File: src/rtl/pce_pkg.sv
// Shared types and helpers for the pattern count engine: FSM state encoding,
// saturating accumulate, and the legal PAT_W/BYTE_W relationship.
package pce_pkg;

    typedef enum logic [1:0] {
        IDLE = 2'd0,
        RUN  = 2'd1,
        DONE = 2'd2
    } state_t;

    // Adds in 33 bits so the carry out of a full-width add is never lost.
    function automatic logic [31:0] sat_add(input logic [31:0] a,
                                            input logic [31:0] b,
                                            input logic [31:0] max_val);
        logic [32:0] sum;
        sum = {1'b0, a} + {1'b0, b};
        if (sum > {1'b0, max_val}) begin
            return max_val;
        end
        return sum[31:0];
    endfunction

    function automatic bit pat_w_valid(input int pat_w, input int byte_w);
        return (pat_w >= 1) && (pat_w <= byte_w);
    endfunction

endpackage

File: src/rtl/pattern_window_cmp.sv
// Combinational window matcher: counts the PAT_W-bit windows of src that match
// pat on every bit where mask is 1.
module pattern_window_cmp #(
    parameter int PAT_W = 5,
    parameter int SRC_W = 8,
    parameter int SUM_W = $clog2(SRC_W - PAT_W + 2)
) (
    input  logic [SRC_W-1:0] src,
    input  logic [PAT_W-1:0] pat,
    input  logic [PAT_W-1:0] mask,
    output logic [SUM_W-1:0] count
);

    always_comb begin
        count = '0;
        for (int k = 0; k <= SRC_W - PAT_W; k++) begin
            if (((src[k +: PAT_W] ^ pat) & mask) == '0) begin
                count = count + SUM_W'(1);
            end
        end
    end

endmodule

File: src/rtl/pattern_count_engine.sv
// Streaming pattern counter: in-byte matches, matching bytes and whole-stream matches.
// Define PCE_PAT_MASK_EN to add the PatMask don't-care input.
module pattern_count_engine
    import pce_pkg::*;
#(
    parameter int PAT_W   = 5,
    parameter int BYTE_W  = 8,
    parameter int N_BYTES = 32,
    parameter int CNT_W   = 8
) (
    input  logic              Clk,
    input  logic              Reset,
    input  logic              Start,
    input  logic [PAT_W-1:0]  Pattern,
`ifdef PCE_PAT_MASK_EN
    input  logic [PAT_W-1:0]  PatMask,
`endif
    input  logic [BYTE_W-1:0] InData,
    input  logic              InValid,
    output logic              InReady,
    output logic              Busy,
    output logic              Done,
    output logic [CNT_W-1:0]  CtB,
    output logic [CNT_W-1:0]  CtO,
    output logic [CNT_W-1:0]  CtS
);

    localparam int SUM_W  = $clog2(BYTE_W + 1);
    localparam int IDX_W  = (N_BYTES > 1) ? $clog2(N_BYTES) : 1;
    localparam int TAIL_W = (PAT_W > 1) ? PAT_W - 1 : 1;
    localparam logic [IDX_W-1:0] LAST_IDX = IDX_W'(N_BYTES - 1);
    localparam logic [31:0] CNT_MAX = 32'((64'd1 << CNT_W) - 64'd1);

    if (!pat_w_valid(PAT_W, BYTE_W)) begin : g_bad_pat_w
        $error("pattern_count_engine: PAT_W must satisfy 1 <= PAT_W <= BYTE_W");
    end
    if (N_BYTES < 1) begin : g_bad_n_bytes
        $error("pattern_count_engine: N_BYTES must be at least 1");
    end

    state_t             state;
    state_t             state_next;
    logic [PAT_W-1:0]   pat;
    logic [PAT_W-1:0]   mask;
    logic [PAT_W-1:0]   mask_in;
    logic [IDX_W-1:0]   idx;
    logic [TAIL_W-1:0]  tail;
    logic [TAIL_W-1:0]  tail_next;
    logic [CNT_W-1:0]   ctb;
    logic [CNT_W-1:0]   cto;
    logic [CNT_W-1:0]   cts;
    logic [SUM_W-1:0]   byte_cnt;
    logic [SUM_W-1:0]   cross_cnt;
    logic [SUM_W-1:0]   stream_cnt;
    logic               start_ok;
    logic               accept;

`ifdef PCE_PAT_MASK_EN
    assign mask_in = PatMask;
`else
    assign mask_in = '1;
`endif

    assign start_ok = Start && ((state == IDLE) || (state == DONE));
    assign accept   = InValid && (state == RUN);

    always_ff @(posedge Clk) begin
        if (Reset) begin
            state <= IDLE;
        end else begin
            state <= state_next;
        end
    end

    always_comb begin
        state_next = state;
        InReady    = 1'b0;
        Busy       = 1'b0;
        Done       = 1'b0;
        case (state)
            IDLE: begin
                if (Start) begin
                    state_next = RUN;
                end
            end
            RUN: begin
                InReady = 1'b1;
                Busy    = 1'b1;
                if (InValid && (idx == LAST_IDX)) begin
                    state_next = DONE;
                end
            end
            DONE: begin
                Done = 1'b1;
                if (Start) begin
                    state_next = RUN;
                end
            end
            default: begin
                state_next = IDLE;
            end
        endcase
    end

    pattern_window_cmp #(
        .PAT_W (PAT_W),
        .SRC_W (BYTE_W),
        .SUM_W (SUM_W)
    ) u_byte_cmp (
        .src   (InData),
        .pat   (pat),
        .mask  (mask),
        .count (byte_cnt)
    );

    // The cross matcher sees the previous byte's last PAT_W-1 bits ahead of the
    // new byte, so each new bit position starts exactly one window.
    if (PAT_W > 1) begin : g_cross
        logic [BYTE_W+PAT_W-2:0] window;

        assign window    = {tail, InData};
        assign tail_next = window[TAIL_W-1:0];

        pattern_window_cmp #(
            .PAT_W (PAT_W),
            .SRC_W (BYTE_W + PAT_W - 1),
            .SUM_W (SUM_W)
        ) u_cross_cmp (
            .src   (window),
            .pat   (pat),
            .mask  (mask),
            .count (cross_cnt)
        );
    end else begin : g_no_cross
        assign cross_cnt = byte_cnt;
        assign tail_next = '0;
    end

    // The first byte has no predecessor, so only its own windows count.
    assign stream_cnt = (idx == '0) ? byte_cnt : cross_cnt;

    always_ff @(posedge Clk) begin
        if (Reset) begin
            pat  <= '0;
            mask <= '0;
            idx  <= '0;
            tail <= '0;
            ctb  <= '0;
            cto  <= '0;
            cts  <= '0;
        end else if (start_ok) begin
            pat  <= Pattern;
            mask <= mask_in;
            idx  <= '0;
            tail <= '0;
            ctb  <= '0;
            cto  <= '0;
            cts  <= '0;
        end else if (accept) begin
            idx  <= idx + IDX_W'(1);
            tail <= tail_next;
            ctb  <= CNT_W'(sat_add(32'(ctb), 32'(byte_cnt), CNT_MAX));
            cto  <= CNT_W'(sat_add(32'(cto), 32'(byte_cnt != '0), CNT_MAX));
            cts  <= CNT_W'(sat_add(32'(cts), 32'(stream_cnt), CNT_MAX));
        end
    end

    assign CtB = ctb;
    assign CtO = cto;
    assign CtS = cts;

endmodule

File: config.mk
export PLATFORM = ihp-sg13g2
export DESIGN_NAME = pattern_count_engine
export DESIGN_NICKNAME = d
export VERILOG_FILES = /design/src/rtl/pce_pkg.sv /design/src/rtl/pattern_window_cmp.sv /design/src/rtl/pattern_count_engine.sv
export SDC_FILE = /design/constraint.sdc
export NUM_CORES = 1
export LEC_CHECK = 0
export ABC_AREA = 1
export ABC_CLOCK_PERIOD_IN_PS = 4610
export BUFFER_PORTS_ARGS = -buffer_cell sg13g2_buf_2
export CORE_ASPECT_RATIO = 1.25
export CORE_MARGIN = 24
export CORE_UTILIZATION = 40
export CTS_BUF_LIST = sg13g2_buf_16
export DETAILED_ROUTE_END_ITERATION = 12
export PLACE_DENSITY = 0.67
export SYNTH_ARGS = -nofsm -noshare
export SYNTH_HDL_FRONTEND = slang
export SYNTH_SLANG_ARGS = --single-unit
export TNS_END_PERCENT = 1
File: constraint.sdc
create_clock -name Clk -period 4.61 [get_ports Clk]
set_input_delay 0.6915 -clock Clk [delete_from_list [all_inputs] [get_ports Clk]]
set_output_delay 0.6915 -clock Clk [all_outputs]
set_load 0.02 [all_outputs]
== Word-level counts from Yosys, hierarchy flattened ==
Index checks and enable logic that the tools add are counted.

* Bits in registers: 41
* Word-level logic and storage cells: 93
* Input bits: 17
* Output and inout port bits: 27

* Add/subtract/negate cells: 11
* Bitwise logic cells: 16
* Magnitude comparators: 3
* Eq/ne operators: 5
* Muxes and demuxes: 32
* Reduce and logical (&&, ||, !) cells: 18

{| class="wikitable"
|+ Operators by type and width
! cell !! count
|-
| 2-to-1 mux 8 bit || 6
|-
| zero test 5 bit || 9
|-
| AND 5 bit || 8
|-
| XOR 5 bit || 8
|-
| 2-to-1 mux 4 bit || 8
|-
| > comparator 9 x 8 -> 1 bit, second input constant || 3
|-
| adder 4 x 1 -> 4 bit, second input constant || 6
|-
| adder 8 x 4 -> 9 bit || 2
|-
| 2-to-1 mux 1 bit || 15
|-
| adder 8 x 1 -> 9 bit || 1
|-
| adder 5 x 1 -> 5 bit, second input constant || 1
|-
| equality test 5 bit, second input constant || 1
|-
| 2-to-1 mux 2 bit || 2
|-
| != test 2 x 1 -> 1 bit, second input constant || 2
|-
| case mux 2 bit (2 select lines) || 1
|-
| nonzero test 4 bit || 1
|-
| OR reduction 2 bit || 2
|-
| logical AND 1 bit || 3
|-
| adder 1 x 1 -> 2 bit, second input constant || 1
|-
| equality test 2 x 1 -> 1 bit, second input constant || 1
|-
| equality test 2 bit, second input constant || 1
|-
| zero test 2 bit || 1
|-
| AND reduction 2 bit || 1
|-
| logical OR 1 bit || 1
|}

== Longest topological paths before layout ==
Gate-level depths: netlist of the first run.

* Word-level depth: 26
* Gate-level depth with buffers: 32
* Mapped depth without buffers: 31

== Hierarchy ==
A second synthesis of the first run with hierarchy kept.

* Cells, all modules: 536
* Area total of the unflattened synthesis: 6551.7 um^2

{| class="wikitable"
|+ Modules (own cells, without submodules)
! module !! instances !! seq. area each (um^2) !! area an instance (um^2) !! cells an instance
|-
| pattern_count_engine || 1 || 2008.5 || 3875.5 || 258
|-
| pattern_window_cmp (g_cross.u_cross_cmp) || 1 || 0.0 || 1776.3 || 180
|-
| pattern_window_cmp (u_byte_cmp) || 1 || 0.0 || 899.9 || 98
|}

== Least setup slack after synthesis of the first run ==
OpenSTA, ideal clock, no wires.

* Path kind: input port to flip-flop
* Start point: input InData[1]
* End point: register cts[4], in the netlist CtS[4]
* Stages: 26
* Arrival: 2.518 ns
* Data required time: 4.482 ns
* Setup slack: 1.964 ns
* Buffers on the path: 0
* Library setup time: 0.128 ns
* Cells stage by stage: inv_1 nand2_1 nand3_1 nor2_2 nand2_1 nand3_1 nand3_1 nand2_1 nand2_2 nand2_2 nand2_2 nand2_2 nor2_2 inv_2 nand3_1 nand2_2 nor2_2 nand2_2 nand3_1 a21oi_1 a21oi_2 o21ai_1 nand2_1 nand2_2 nand4_1 a21oi_1

* Cells in the longest elaborated chain, start to end: 26
* Elaborated cells between the ends (all ways): 29
* Classes of those cells: add/sub (8); order compare (1); mux (14); bitwise (4); reduce/logical (2)

{| class="wikitable"
|+ RTL lines
! item !! line !! RTL
|-
| start, declared || pattern_count_engine.sv:18 || <nowiki>input logic [BYTE_W-1:0] InData,</nowiki>
|-
| XOR 5 bit || pattern_window_cmp.sv:17 || <nowiki>if (((src[k +: PAT_W] ^ pat) & mask) == '0) begin</nowiki>
|-
| AND 5 bit || pattern_window_cmp.sv:17 ||
|-
| zero test 5 bit || pattern_window_cmp.sv:17 ||
|-
| 2-to-1 mux 1 bit || pattern_window_cmp.sv:17 ||
|-
| adder 1 x 1 -> 2 bit || pattern_window_cmp.sv:18 || <nowiki>count = count + SUM_W'(1);</nowiki>
|-
| 2-to-1 mux 4 bit * || pattern_window_cmp.sv:17 ||
|-
| adder 4 x 1 -> 4 bit || pattern_window_cmp.sv:18 ||
|-
| 2-to-1 mux 4 bit * || pattern_window_cmp.sv:17 ||
|-
| [10 not listed] || - ||
|-
| 2-to-1 mux 4 bit * || pattern_count_engine.sv:140 || <nowiki>assign stream_cnt = (idx == '0) ? byte_cnt : cross_cnt;</nowiki>
|-
| adder 8 x 4 -> 9 bit * || pce_pkg.sv:16 || <nowiki>sum = {1'b0, a} + {1'b0, b};</nowiki>
|-
| > comparator 9 x 8 -> 1 bit || pce_pkg.sv:17 || <nowiki>if (sum > {1'b0, max_val}) begin</nowiki>
|-
| 2-to-1 mux 1 bit || pce_pkg.sv:17 ||
|-
| 2-to-1 mux 1 bit || pattern_count_engine.sv:159 || <nowiki>end else if (accept) begin</nowiki>
|-
| 2-to-1 mux 1 bit || pattern_count_engine.sv:151 || <nowiki>end else if (start_ok) begin</nowiki>
|-
| 2-to-1 mux 1 bit || pattern_count_engine.sv:143 || <nowiki>if (Reset) begin</nowiki>
|-
| 2-to-1 mux 8 bit * || pce_pkg.sv:20 || <nowiki>return sum[31:0];</nowiki>
|-
| end signal, assigned || pattern_count_engine.sv:164 || <nowiki>cts <= CNT_W'(sat_add(32'(cts), 32'(stream_cnt), CNT_MAX));</nowiki>
|-
| end, declared || pattern_count_engine.sv:51 || <nowiki>logic [CNT_W-1:0] cts;</nowiki>
|}

Every way passes the cells marked *; elsewhere a longest branch is shown, timed or not. The select of a mux whose other input is x is not followed.
A chain may end at the register's enable or synchronous reset.

== Worst setup path in the final report of the first run ==
* Start point: input InData[3]
* End point: register cts[4], in the netlist CtS[4]

* Cells in the longest elaborated chain, start to end: 26
* Elaborated cells between the ends (all ways): 35
* Classes of those cells: add/sub (8); order compare (1); mux (14); bitwise (8); reduce/logical (4)

{| class="wikitable"
|+ RTL lines
! item !! line
|-
| XOR 5 bit || pattern_window_cmp.sv:17
|-
| AND 5 bit || pattern_window_cmp.sv:17
|-
| zero test 5 bit || pattern_window_cmp.sv:17
|-
| 2-to-1 mux 1 bit || pattern_window_cmp.sv:17
|-
| adder 1 x 1 -> 2 bit || pattern_window_cmp.sv:18
|-
| 2-to-1 mux 4 bit || pattern_window_cmp.sv:17
|-
| adder 4 x 1 -> 4 bit || pattern_window_cmp.sv:18
|-
| 2-to-1 mux 4 bit || pattern_window_cmp.sv:17
|-
| [10 not listed] || -
|-
| 2-to-1 mux 4 bit * || pattern_count_engine.sv:140
|-
| adder 8 x 4 -> 9 bit * || pce_pkg.sv:16
|-
| > comparator 9 x 8 -> 1 bit || pce_pkg.sv:17
|-
| 2-to-1 mux 1 bit || pce_pkg.sv:17
|-
| 2-to-1 mux 1 bit || pattern_count_engine.sv:159
|-
| 2-to-1 mux 1 bit || pattern_count_engine.sv:151
|-
| 2-to-1 mux 1 bit || pattern_count_engine.sv:143
|-
| 2-to-1 mux 8 bit * || pce_pkg.sv:20
|}

Marks and branches as above.

==> metrics.yaml, run 1 <==
status: "finished clean"
grt_start_max_net_pins: 9
drt-metal2-wl_um: 5620
syn_area_per_cell_um2: 13.4
grt.overflow.total: 0
synthCells: 401
via_per_inst: 5.43
critical_path.cell_chain: "buf_2 -> xnor2_1 -> nand2_1 -> nor2_1 -> nand2_1 -> nand3_1 -> nand3_1 -> nand2_1 -> nand2_1 -> inv_1 -> nand2_2 -> nand2_2 -> a21oi_1 -> xnor2_1 -> nand2_2 -> nand3_1 -> a21oi_1 -> a21oi_2 -> o21ai_1 -> nand2_1 -> nand2_2 -> nand4_1 -> a21oi_1"
dp_slack_ns: 1.52
critPathBufInv: 2
clock_latency_ns: 0.16
dp.cells: 484
vias: 2715
dp_hpwl_um: 8000
postCtsResizedCells: 0
yosys_most_used_dff: "dfrbpq_1"
p_switching_mw: 0.220
total_power_mw: 1.06
rrSetupSlack_ns: 1.84
maxSlewViolCount: 0
fin_worst_skew_ns: 0.00375
drt_iter0_drc: 106
critPathMaxFanout: 5
hp-class: "flop to flop"
synth_largest_area_cell: "dfrbpq_1"
ios: 44
path_depth: 23
worstSetupStartpoint: "InData[3]"
cp-start-kind: "input port"
crit_top_cell: "nand2_1"
rsz0062_at_grt: "false"
drive_above_1_share: 0.156
fin_crit_ns: 2.93
gp_congestion: 0.491
post_layout_nonfiller_instances: 500
area_growth_pct: 18.3
coreArea_mm2: 0.0129
cts.clk_slew.worst_paths_ns: 0.02
internal_power_mw: 0.838
rows: 33
detail-route-antenna-nets: 0
numCtsBuffers: 9
post_drt_wl_per_cell_um: 19.5
metal4_length_um: 278
clock_path_buffers: 2
worstSetupEndpoint: "CtS[4]"
r2r-end: "CtS[4]"
synth_area_leaders: "dfrbpq_1 38%, a21oi_1 7.5%, nand2_1 7.0%, xnor2_1 6.8%, nor2_1 6.0%"
drv_fanout: 0
hold_viol: 0
ys_types: 32
swShare: 0.208
vdd_drop_max_mv: 1.38
final_cell_mix: "59 x inv_1, 52 x nand2_1, 44 x nor2_1, 44 x a21oi_1, 43 x buf_2"
fmax_mhz: 341
synthesis.area_mm2: 0.00535
crit_type: "input port to flop"
holdWs_ns: 0.286
nets: 512
tns_ns: 0
reg2reg_depth: 23
required_ns: 4.64
r2r_start: "pat[1]"
grt_pass1_vias: 2568
multiInputGateArea_mm2: 0.00278
hold_buffers: 0
fp.dieH_um: 177
p_leak_nw: 436
critPathArrivalTime_ns: 2.96
antenna_cells: 0
dr_wl_metal3_um: 3860
cts_max_level: 3
cpPeakStageDelay_ns: 0.22
relSlewSlack: 0.872
chipWidth_um: 151
regArea_mm2: 0.00201
drc: 0
seqPwrFrac: 0.472
power_frac_clock: 0.388
portBuffers: 43
critical_path.slowest_cell: "nand4_1"
synth_seq_cells: 41
root_buffer: "buf_16"
n_fill_cell: 790
drv_cap: 0
yosysWarnings: 1
mostFrequentLayoutCell: "inv_1"
synth_top_area_share: 0.375
cts_tree: "done"
drt-total-wl_um: 9750
p_comb_frac: 0.140
dieArea_mm2: 0.0269
antenna_found_initial: 0
finalWorstSetupSlack_ns: 1.68
dr.pass1.iters: 6
cts_setup_buffers: 0
dpl-instance-area_mm2: 0.00589
start_util: 0.416
nWellTaps: 0
clock_sinks: 41
grt_pass1_wl_um: 15600
utilization: 0.492
powerDensity_mw_per_mm2: 167
critical_path.top_delay_family: "simple AND/OR/NAND/NOR gates"
gr-usage-all-layers: 0.0503
worstMarginPinSlew_ns: 0.322
setup_viol: 0
fin_crit_sh: 0.636
end_kind: "flop"
final_cell_area_mm2: 0.00633
yosysSeqAreaShare: 0.375
synthesized netlist by cell type (4+ instances only):
library cell  instances
nor2b_1               7
xor2_1               15
nand2_2              11
xnor2_1              25
nor2_1               44
nor2_2                5
nand4_1               4
nor3_1                8
dfrbpq_1             41
o21ai_1              19
nand3_1              23
a21oi_1              44
nand2b_1              7
a22oi_1               9
inv_1                52
and2_1                4
buf_1                 6
nand2_1              52
kinds of logic (layout without fill, tap and decap cells):
family | after synthesis | in the layout | synth area share
AO/OA/AOI/OAI | 76 | 76 | 0.136
XOR/XNOR | 40 | 40 | 0.108
other | 1 | 41 | 0.00136
flip-flops | 41 | 41 | 0.375
AND/OR/NAND/NOR | 174 | 174 | 0.274
buffers and inverters | 69 | 128 | 0.105
worst reg2reg max path, stage by stage (launching register included):
cell and delay [ns]:
dfrbpq_1 0.28, buf_1 0.18, xnor2_1 0.12, nand2_1 0.08, nor2_2 0.07, nand2_2 0.05, nand3_1 0.06, nand3_1 0.13
nand2_1 0.09, nand2_1 0.10, inv_1 0.06, nand2_2 0.09, nand2_2 0.07, a21oi_1 0.11, xnor2_1 0.15, nand2_2 0.06
nand3_1 0.10, a21oi_1 0.13, a21oi_2 0.06, o21ai_1 0.14, nand2_1 0.09, nand2_2 0.07, nand4_1 0.22, a21oi_1 0.13
state kept, by name (all words and copies together) (netlist names):
name and count:
CtB 8, CtO 8, CtS 8, idx 5
pat 5, tail 4, state 2, mask 1
routing by layer:
layer   part of all wire  up-vias  GRT usage
Metal5                 0        -          0
Metal4             0.029        0          0
Metal3              0.40       54     0.0697
Metal2              0.58     1183      0.141
Metal1                 -     1478          -
power groups by stage:
stage | sequential [mW] | combinational, mW | clock, mW
CTS | 0.500 | 0.147 | 0.418
global placement | 0.504 | 0.144 | 0
floorplan | 0.502 | 0.125 | 0
finish | 0.500 | 0.148 | 0.411
detailed placement | 0.504 | 0.146 | 0
global route | 0.501 | 0.165 | 0.430
worst min path at each step:
| stage | start | endpoint | slack [ns] | depth (start not counted) |
|---|---|---|---|---|
| 2_1_floorplan | idx[2] | idx[2] | 0.26 | 2 |
| 3_3_place_gp | idx[2] | idx[2] | 0.27 | 2 |
| 3_5_place_dp | idx[2] | idx[2] | 0.28 | 2 |
| 4_1_cts | idx[2] | idx[2] | 0.29 | 2 |
| 5_1_grt | idx[2] | idx[2] | 0.32 | 2 |
| 6_report | idx[2] | idx[2] | 0.29 | 2 |
cell type report:
| type | instances | share of cell area |
|---|---|---|
| Sequential cell | 41 | 0.317 |
| Clock buffer | 9 | 0.0645 |
| Clock inverter | 7 | 0.00602 |
| Inverter | 57 | 0.0516 |
| Multi-Input combinational cell | 290 | 0.438 |
| Timing Repair Buffer | 55 | 0.0754 |
| Tie cell | 41 | 0.0470 |
(Power assumes the default switching activity.)
==> run 2: changes to the inputs <==
Settings changed: ABC_CLOCK_PERIOD_IN_PS 4610 to 2400, PLACE_DENSITY 0.67 to 0.69.
Clock period 4.61 ns to 2.4 ns, I/O delays scaled along.
==> run 2 against run 1 <==
Compared with the run above: the run now ends with setup timing unresolved; hold slack gained 0.0039 ns; non-clock buffer count grew 49; first-iteration DRC count grew 12%; register-to-register slack lost 1.9 ns; flip-flop and latch count is the same; sequential power grew 93%; sequential share of layout area shrank 2.1 points; final cell count grew 9.8%; wire length grew 7.2%; worst setup slack lost 1.8 ns; critical path depth grew 2; critical endpoint is now CtS[2]; largest cell class unchanged; highest routed layer unchanged.
==> metrics.yaml, run 2 (synthesis results as in run 1) <==
status: "finished with violations"  # was finished clean
violations: "setup timing"
relSlewSlack: 0.888  # was 0.872
portBuffers: 43  # unchanged
total_power_mw: 2.07  # was 1.06 mW
cts_max_level: 3  # unchanged
antenna_cells: 0  # unchanged
required_ns: 2.43  # was 4.64 ns
critPathArrivalTime_ns: 2.54  # was 2.96 ns
dr_wl_metal3_um: 3950  # was 3860 um
mostFrequentLayoutCell: "inv_1"  # unchanged
worstMarginPinSlew_ns: 0.281  # was 0.322 ns
n_fill_cell: 754  # was 790
nets: 561  # was 512
drive_above_1_share: 0.191  # was 0.156
antenna_found_initial: 0  # unchanged
drt-metal2-wl_um: 6000  # was 5620 um
nWellTaps: 0  # unchanged
ios: 44  # unchanged
vdd_drop_max_mv: 3.69  # was 1.38 mV
critPathMaxFanout: 5  # unchanged
powerDensity_mw_per_mm2: 304  # was 167 mW/mm2
dr.pass1.iters: 4  # was 6
coreArea_mm2: 0.0129  # unchanged
crit_top_cell: "nand3_1"  # was nand2_1
clock_latency_ns: 0.16  # about the same
fin_worst_skew_ns: 0.00209  # was 0.00375 ns
maxSlewViolCount: 0  # unchanged
numCtsBuffers: 9  # unchanged
via_per_inst: 5.22  # was 5.43
cp-start-kind: "input port"  # unchanged
clock_path_buffers: 2  # unchanged
fin_crit_ns: 2.51
metal4_length_um: 503  # was 278 um
drv_fanout: 0  # unchanged
p_leak_nw: 411  # was 436 nW
drt_iter0_drc: 119  # was 106
fp.dieH_um: 177  # unchanged
fin_crit_sh: 1.05
multiInputGateArea_mm2: 0.00285  # was 0.00278 mm2
hold_viol: 0  # unchanged
crit_type: "input port to flop"  # unchanged
holdWs_ns: 0.290  # was 0.286 ns
area_growth_pct: 27.3  # was 18.3%
chipWidth_um: 151  # unchanged
cpPeakStageDelay_ns: 0.14  # was 0.22 ns
cts.clk_slew.worst_paths_ns: 0.02  # about the same
grt_pass1_wl_um: 16800  # was 15600 um
critical_path.top_delay_family: "simple AND/OR/NAND/NOR gates"  # unchanged
hold_buffers: 0  # unchanged
detail-route-antenna-nets: 0  # unchanged
post_drt_wl_per_cell_um: 19.0  # was 19.5 um
grt_start_max_net_pins: 9  # unchanged
dieArea_mm2: 0.0269  # unchanged
finalWorstSetupSlack_ns: -0.111  # was 1.68 ns
rows: 33  # unchanged
regArea_mm2: 0.00202  # was 0.00201 mm2
utilization: 0.530  # was 0.492
critical_path.slowest_cell: "xnor2_1"  # was nand4_1
drt-total-wl_um: 10500  # was 9750 um
cts_tree: "done"  # unchanged
setup_viol: 8  # was 0
end_kind: "flop"  # unchanged
vias: 2864  # was 2715
grt.overflow.total: 0  # unchanged
dp_hpwl_um: 8430  # was 8000 um
final_cell_mix: "58 x inv_1, 57 x buf_1, 46 x nand2_1"  # was 59 x inv_1, 52 x nand2_1, 44 x nor2_1, 44 x a21oi_1, 43 x buf_2
rsz0062_at_grt: "true"  # was false
gp_congestion: 0.480  # was 0.491
fmax_mhz: 398
critPathBufInv: 3  # was 2
grt_pass1_vias: 2802  # was 2568
gr-usage-all-layers: 0.0539  # was 0.0503
start_util: 0.416  # unchanged
drv_cap: 0  # unchanged
root_buffer: "buf_16"  # unchanged
drc: 0  # unchanged
clock_sinks: 41  # unchanged
hp-class: "flop to flop"  # unchanged
run 2: cell count changes in the layout (fill, tap and decap cells not counted), sizes merged:
cell  before  now
buf       64  113
run 2: timing repair:
item | 4_1_cts | 5_1_grt
pin swaps | 13 | 5
endpoints found under the setup margin | 8 | 15
resized for setup | 15 | 14
setup buffers | 8 | 1
run 2: through the flow:
step	area, um2	worst slack [ns]	setup TNS (ns)	cells
3_3_place_gp	6190	-0.128	-0.942	524
3_5_place_dp	6190	-0.237	-1.60	524
2_1_floorplan	5640	0.0854	0	441
6_report	6820	-0.111	-0.684	549
5_1_grt	6820	-0.336	-3.20	549
4_1_cts	6750	-0.0357	-0.146	548
run 2: path summary, 6_finish.rpt:
path	to	slack, ns	cells past startpoint	start
worst max-delay path	CtS[2]	-0.11	25	InData[3]
worst min-delay path	idx[2]	0.29	2	idx[2]
worst max register to register	CtS[2]	-0.09	24	pat[3]
worst min register to register	idx[2]	0.29	2	idx[2]
run 2: power breakdown:
group          internal, mW  total [mW]  switching (mW)
registers             0.950       0.965          0.0149
clock network         0.553       0.778           0.225
logic                 0.138       0.328           0.190
run 2: routing by layer:
layer	share of wire	GRT usage
Metal3	0.38	0.0735
Metal4	0.048	0
Metal2	0.57	0.152
Metal5	0	0
run 2: worst reg2reg max path, delay by kind of cell, from the launching register on:
family / cells / stage delay (ns)
compound gates: 4 / 0.40
xor+xnor: 2 / 0.26
buf+inv: 2 / 0.21
flops: 1 / 0.21
simple gates: 16 / 1.28
run 2: final cells by class:
cell class	count	share of cell area
clock buffers	9	0.0599
flip-flops and latches	41	0.296
inverters	57	0.0482
repair buffers	104	0.129
clock inverters	7	0.00559
multi-input cells	290	0.418
tie cells	41	0.0437
==> run 3: changes to the inputs <==
Settings changed: CORE_UTILIZATION 40 to 36, PLACE_DENSITY 0.69 to 0.64.
==> run 3 against run 2 <==
Compared with the run above: the run still ends with setup timing unresolved; global-route usage is 0.17 points lower; combinational power grew 6%; total power is 1.1% higher; wire length up 4.1%; hold slack worse by 0.0017 ns; sequential share of layout area is 0.53 points lower; via count fell by 0.17%; die area grew 7.8%; largest cell class unchanged.
==> metrics.yaml, run 3 (synthesis results as in run 1) <==
required_ns: 2.43  # about the same
numCtsBuffers: 9  # unchanged
drt-metal2-wl_um: 6390  # was 6000 um
p_leak_nw: 498  # was 411 nW
critPathArrivalTime_ns: 2.52  # was 2.54 ns
root_buffer: "buf_16"  # unchanged
nWellTaps: 0  # unchanged
dpl-instance-area_mm2: 0.00622  # was 0.00619 mm2
dr_wl_metal3_um: 4300  # was 3950 um
gp_congestion: 0.477  # was 0.480
cts.clk_slew.worst_paths_ns: 0.02  # about the same
hold_viol: 0  # unchanged
end_kind: "flop"  # unchanged
grt_pass1_vias: 2870  # was 2802
detail-route-antenna-nets: 0  # unchanged
fin_worst_skew_ns: 0.00190  # was 0.00209 ns
grt_start_max_net_pins: 9  # unchanged
crit_type: "input port to flop"  # unchanged
via_per_inst: 5.10  # was 5.22
cp-start-kind: "input port"  # unchanged
critical_path.top_delay_family: "simple AND/OR/NAND/NOR gates"  # unchanged
nets: 573  # was 561
rrSetupSlack_ns: -0.07  # was -0.09 ns
antenna_cells: 0  # unchanged
drt_iter0_drc: 104  # was 119
ios: 44  # unchanged
grt_pass1_wl_um: 17300  # was 16800 um
status: "finished with violations"  # unchanged
coreArea_mm2: 0.0144  # was 0.0129 mm2
path_depth: 26  # was 25
hp-class: "flop to flop"  # unchanged
gr-usage-all-layers: 0.0522  # was 0.0539
vdd_drop_max_mv: 8.80  # was 3.69 mV
post_drt_wl_per_cell_um: 19.4  # was 19.0 um
worstSetupEndpoint: "CtS[1]"  # was CtS[2]
final_cell_area_mm2: 0.00694  # was 0.00682 mm2
violations: "setup timing"  # unchanged
dp_hpwl_um: 8590  # was 8430 um
drc: 0  # unchanged
drv_fanout: 0  # unchanged
fmax_mhz: 402  # was 398 MHz
antenna_found_initial: 0  # unchanged
start_util: 0.371  # was 0.416
drt-total-wl_um: 10900  # was 10500 um
mostFrequentLayoutCell: "buf_1"  # was inv_1
r2r-end: "CtS[1]"  # was CtS[2]
worstMarginPinSlew_ns: 0.336  # was 0.281 ns
drv_cap: 0  # unchanged
cts_max_level: 3  # unchanged
drive_above_1_share: 0.187  # was 0.191
dieArea_mm2: 0.0290  # was 0.0269 mm2
maxSlewViolCount: 0  # unchanged
portBuffers: 43  # unchanged
critical_path.slowest_cell: "nand3_1"  # was xnor2_1
worstSetupStartpoint: "InData[4]"  # was InData[3]
fp.dieH_um: 184  # was 177 um
cpPeakStageDelay_ns: 0.16  # was 0.14 ns
reg2reg_depth: 25  # was 24
relSlewSlack: 0.866  # was 0.888
clock_latency_ns: 0.16  # about the same
vias: 2859  # was 2864
critPathBufInv: 5  # was 3
grt.overflow.total: 0  # unchanged
utilization: 0.482  # was 0.530
dr.pass1.iters: 4  # unchanged
area_growth_pct: 29.7  # was 27.3%
cts_tree: "done"  # unchanged
rows: 35  # was 33
worstHoldPathCells: 2  # unchanged
fin_crit_sh: 1.04  # was 1.05
critPathMaxFanout: 5  # unchanged
crit_top_cell: "nand2_2"  # was nand3_1
powerDensity_mw_per_mm2: 301  # was 304 mW/mm2
chipWidth_um: 157  # was 151 um
r2r_start: "pat[2]"  # was pat[3]
clock_sinks: 41  # unchanged
clock_path_buffers: 2  # unchanged
setup_viol: 8  # unchanged
fin_crit_ns: 2.49  # was 2.51 ns
metal4_length_um: 182  # was 503 um
finalWorstSetupSlack_ns: -0.0862  # was -0.111 ns
final_cell_mix: "70 x buf_1, 59 x inv_1, 46 x nand2_1"  # was 58 x inv_1, 57 x buf_1, 46 x nand2_1
rsz0062_at_grt: "true"  # unchanged
[run 3: cell types whose count changed in the layout (fill, tap and decap cells not counted), moves of 2 or more]
cell | before | now
buf_1 | 57 | 70
a21oi_1 | 40 | 36
a21oi_2 | 6 | 10
buf_8 | 1 | 4
buf_2 | 42 | 40
buf_4 | 4 | 2
[run 3: tightest hold or removal path, stage by stage, from the launching register on]
cell	delay, ns
dfrbpq_1	0.17
a21oi_1	0.05
nor3_1	0.03
[run 3: report_power, final]
part	switching, mW	internal [mW]
Combinational	0.199	0.148
Sequential	0.0148	0.950
Clock	0.228	0.553
Total	0.441	1.65
[run 3: what timing repair did]
item	4_1_cts	5_1_grt
gates resized for setup	20	11
setup buffers	7	9
endpoints found under the setup margin	8	13
pin swaps	17	19
hold buffers	0	0
[run 3: metal layers]
layer / up-vias / global-route usage / share of wire
Metal4: 2 / 0 / 0.017
Metal5: - / 0 / 0.00064
Metal2: 1210 / 0.139 / 0.59
Metal1: 1604 / - / -
Metal3: 43 / 0.0759 / 0.40
[run 3: through the flow]
| step | std cells | setup WS (ns) | hold slack [ns] | power (mW) | setup TNS, ns |
|---|---|---|---|---|---|
| after floorplan | 441 | 0.0854 | 0.264 | 1.20 | 0 |
| after global placement | 529 | -0.137 | 0.277 | 1.27 | -1.01 |
| after detailed placement | 529 | -0.224 | 0.284 | 1.28 | -1.80 |
| after CTS | 552 | -0.0272 | 0.290 | 2.09 | -0.125 |
| after global routing | 561 | -0.299 | 0.309 | 2.17 | -2.60 |
| final | 561 | -0.0862 | 0.288 | 2.09 | -0.420 |
[run 3: worst min path at each step]
| stage | slack [ns] | to | startpoint |
|---|---|---|---|
| final | 0.29 | idx[2] | idx[2] |
| after global routing | 0.31 | idx[2] | idx[2] |
| after CTS | 0.29 | idx[2] | idx[2] |
| after detailed placement | 0.28 | idx[2] | idx[2] |
| after global placement | 0.28 | idx[2] | idx[2] |
| after floorplan | 0.26 | idx[2] | idx[2] |
[run 3: area by class of cell]
cell class | instances | area, um2
clock buffers | 9 | 408
tie cells | 41 | 298
fillers | 898 | 7470
flip-flops and latches | 41 | 2020
multi-input cells | 290 | 2860
repair buffers | 116 | 994
clock inverters | 7 | 38.1
inverters | 57 | 327
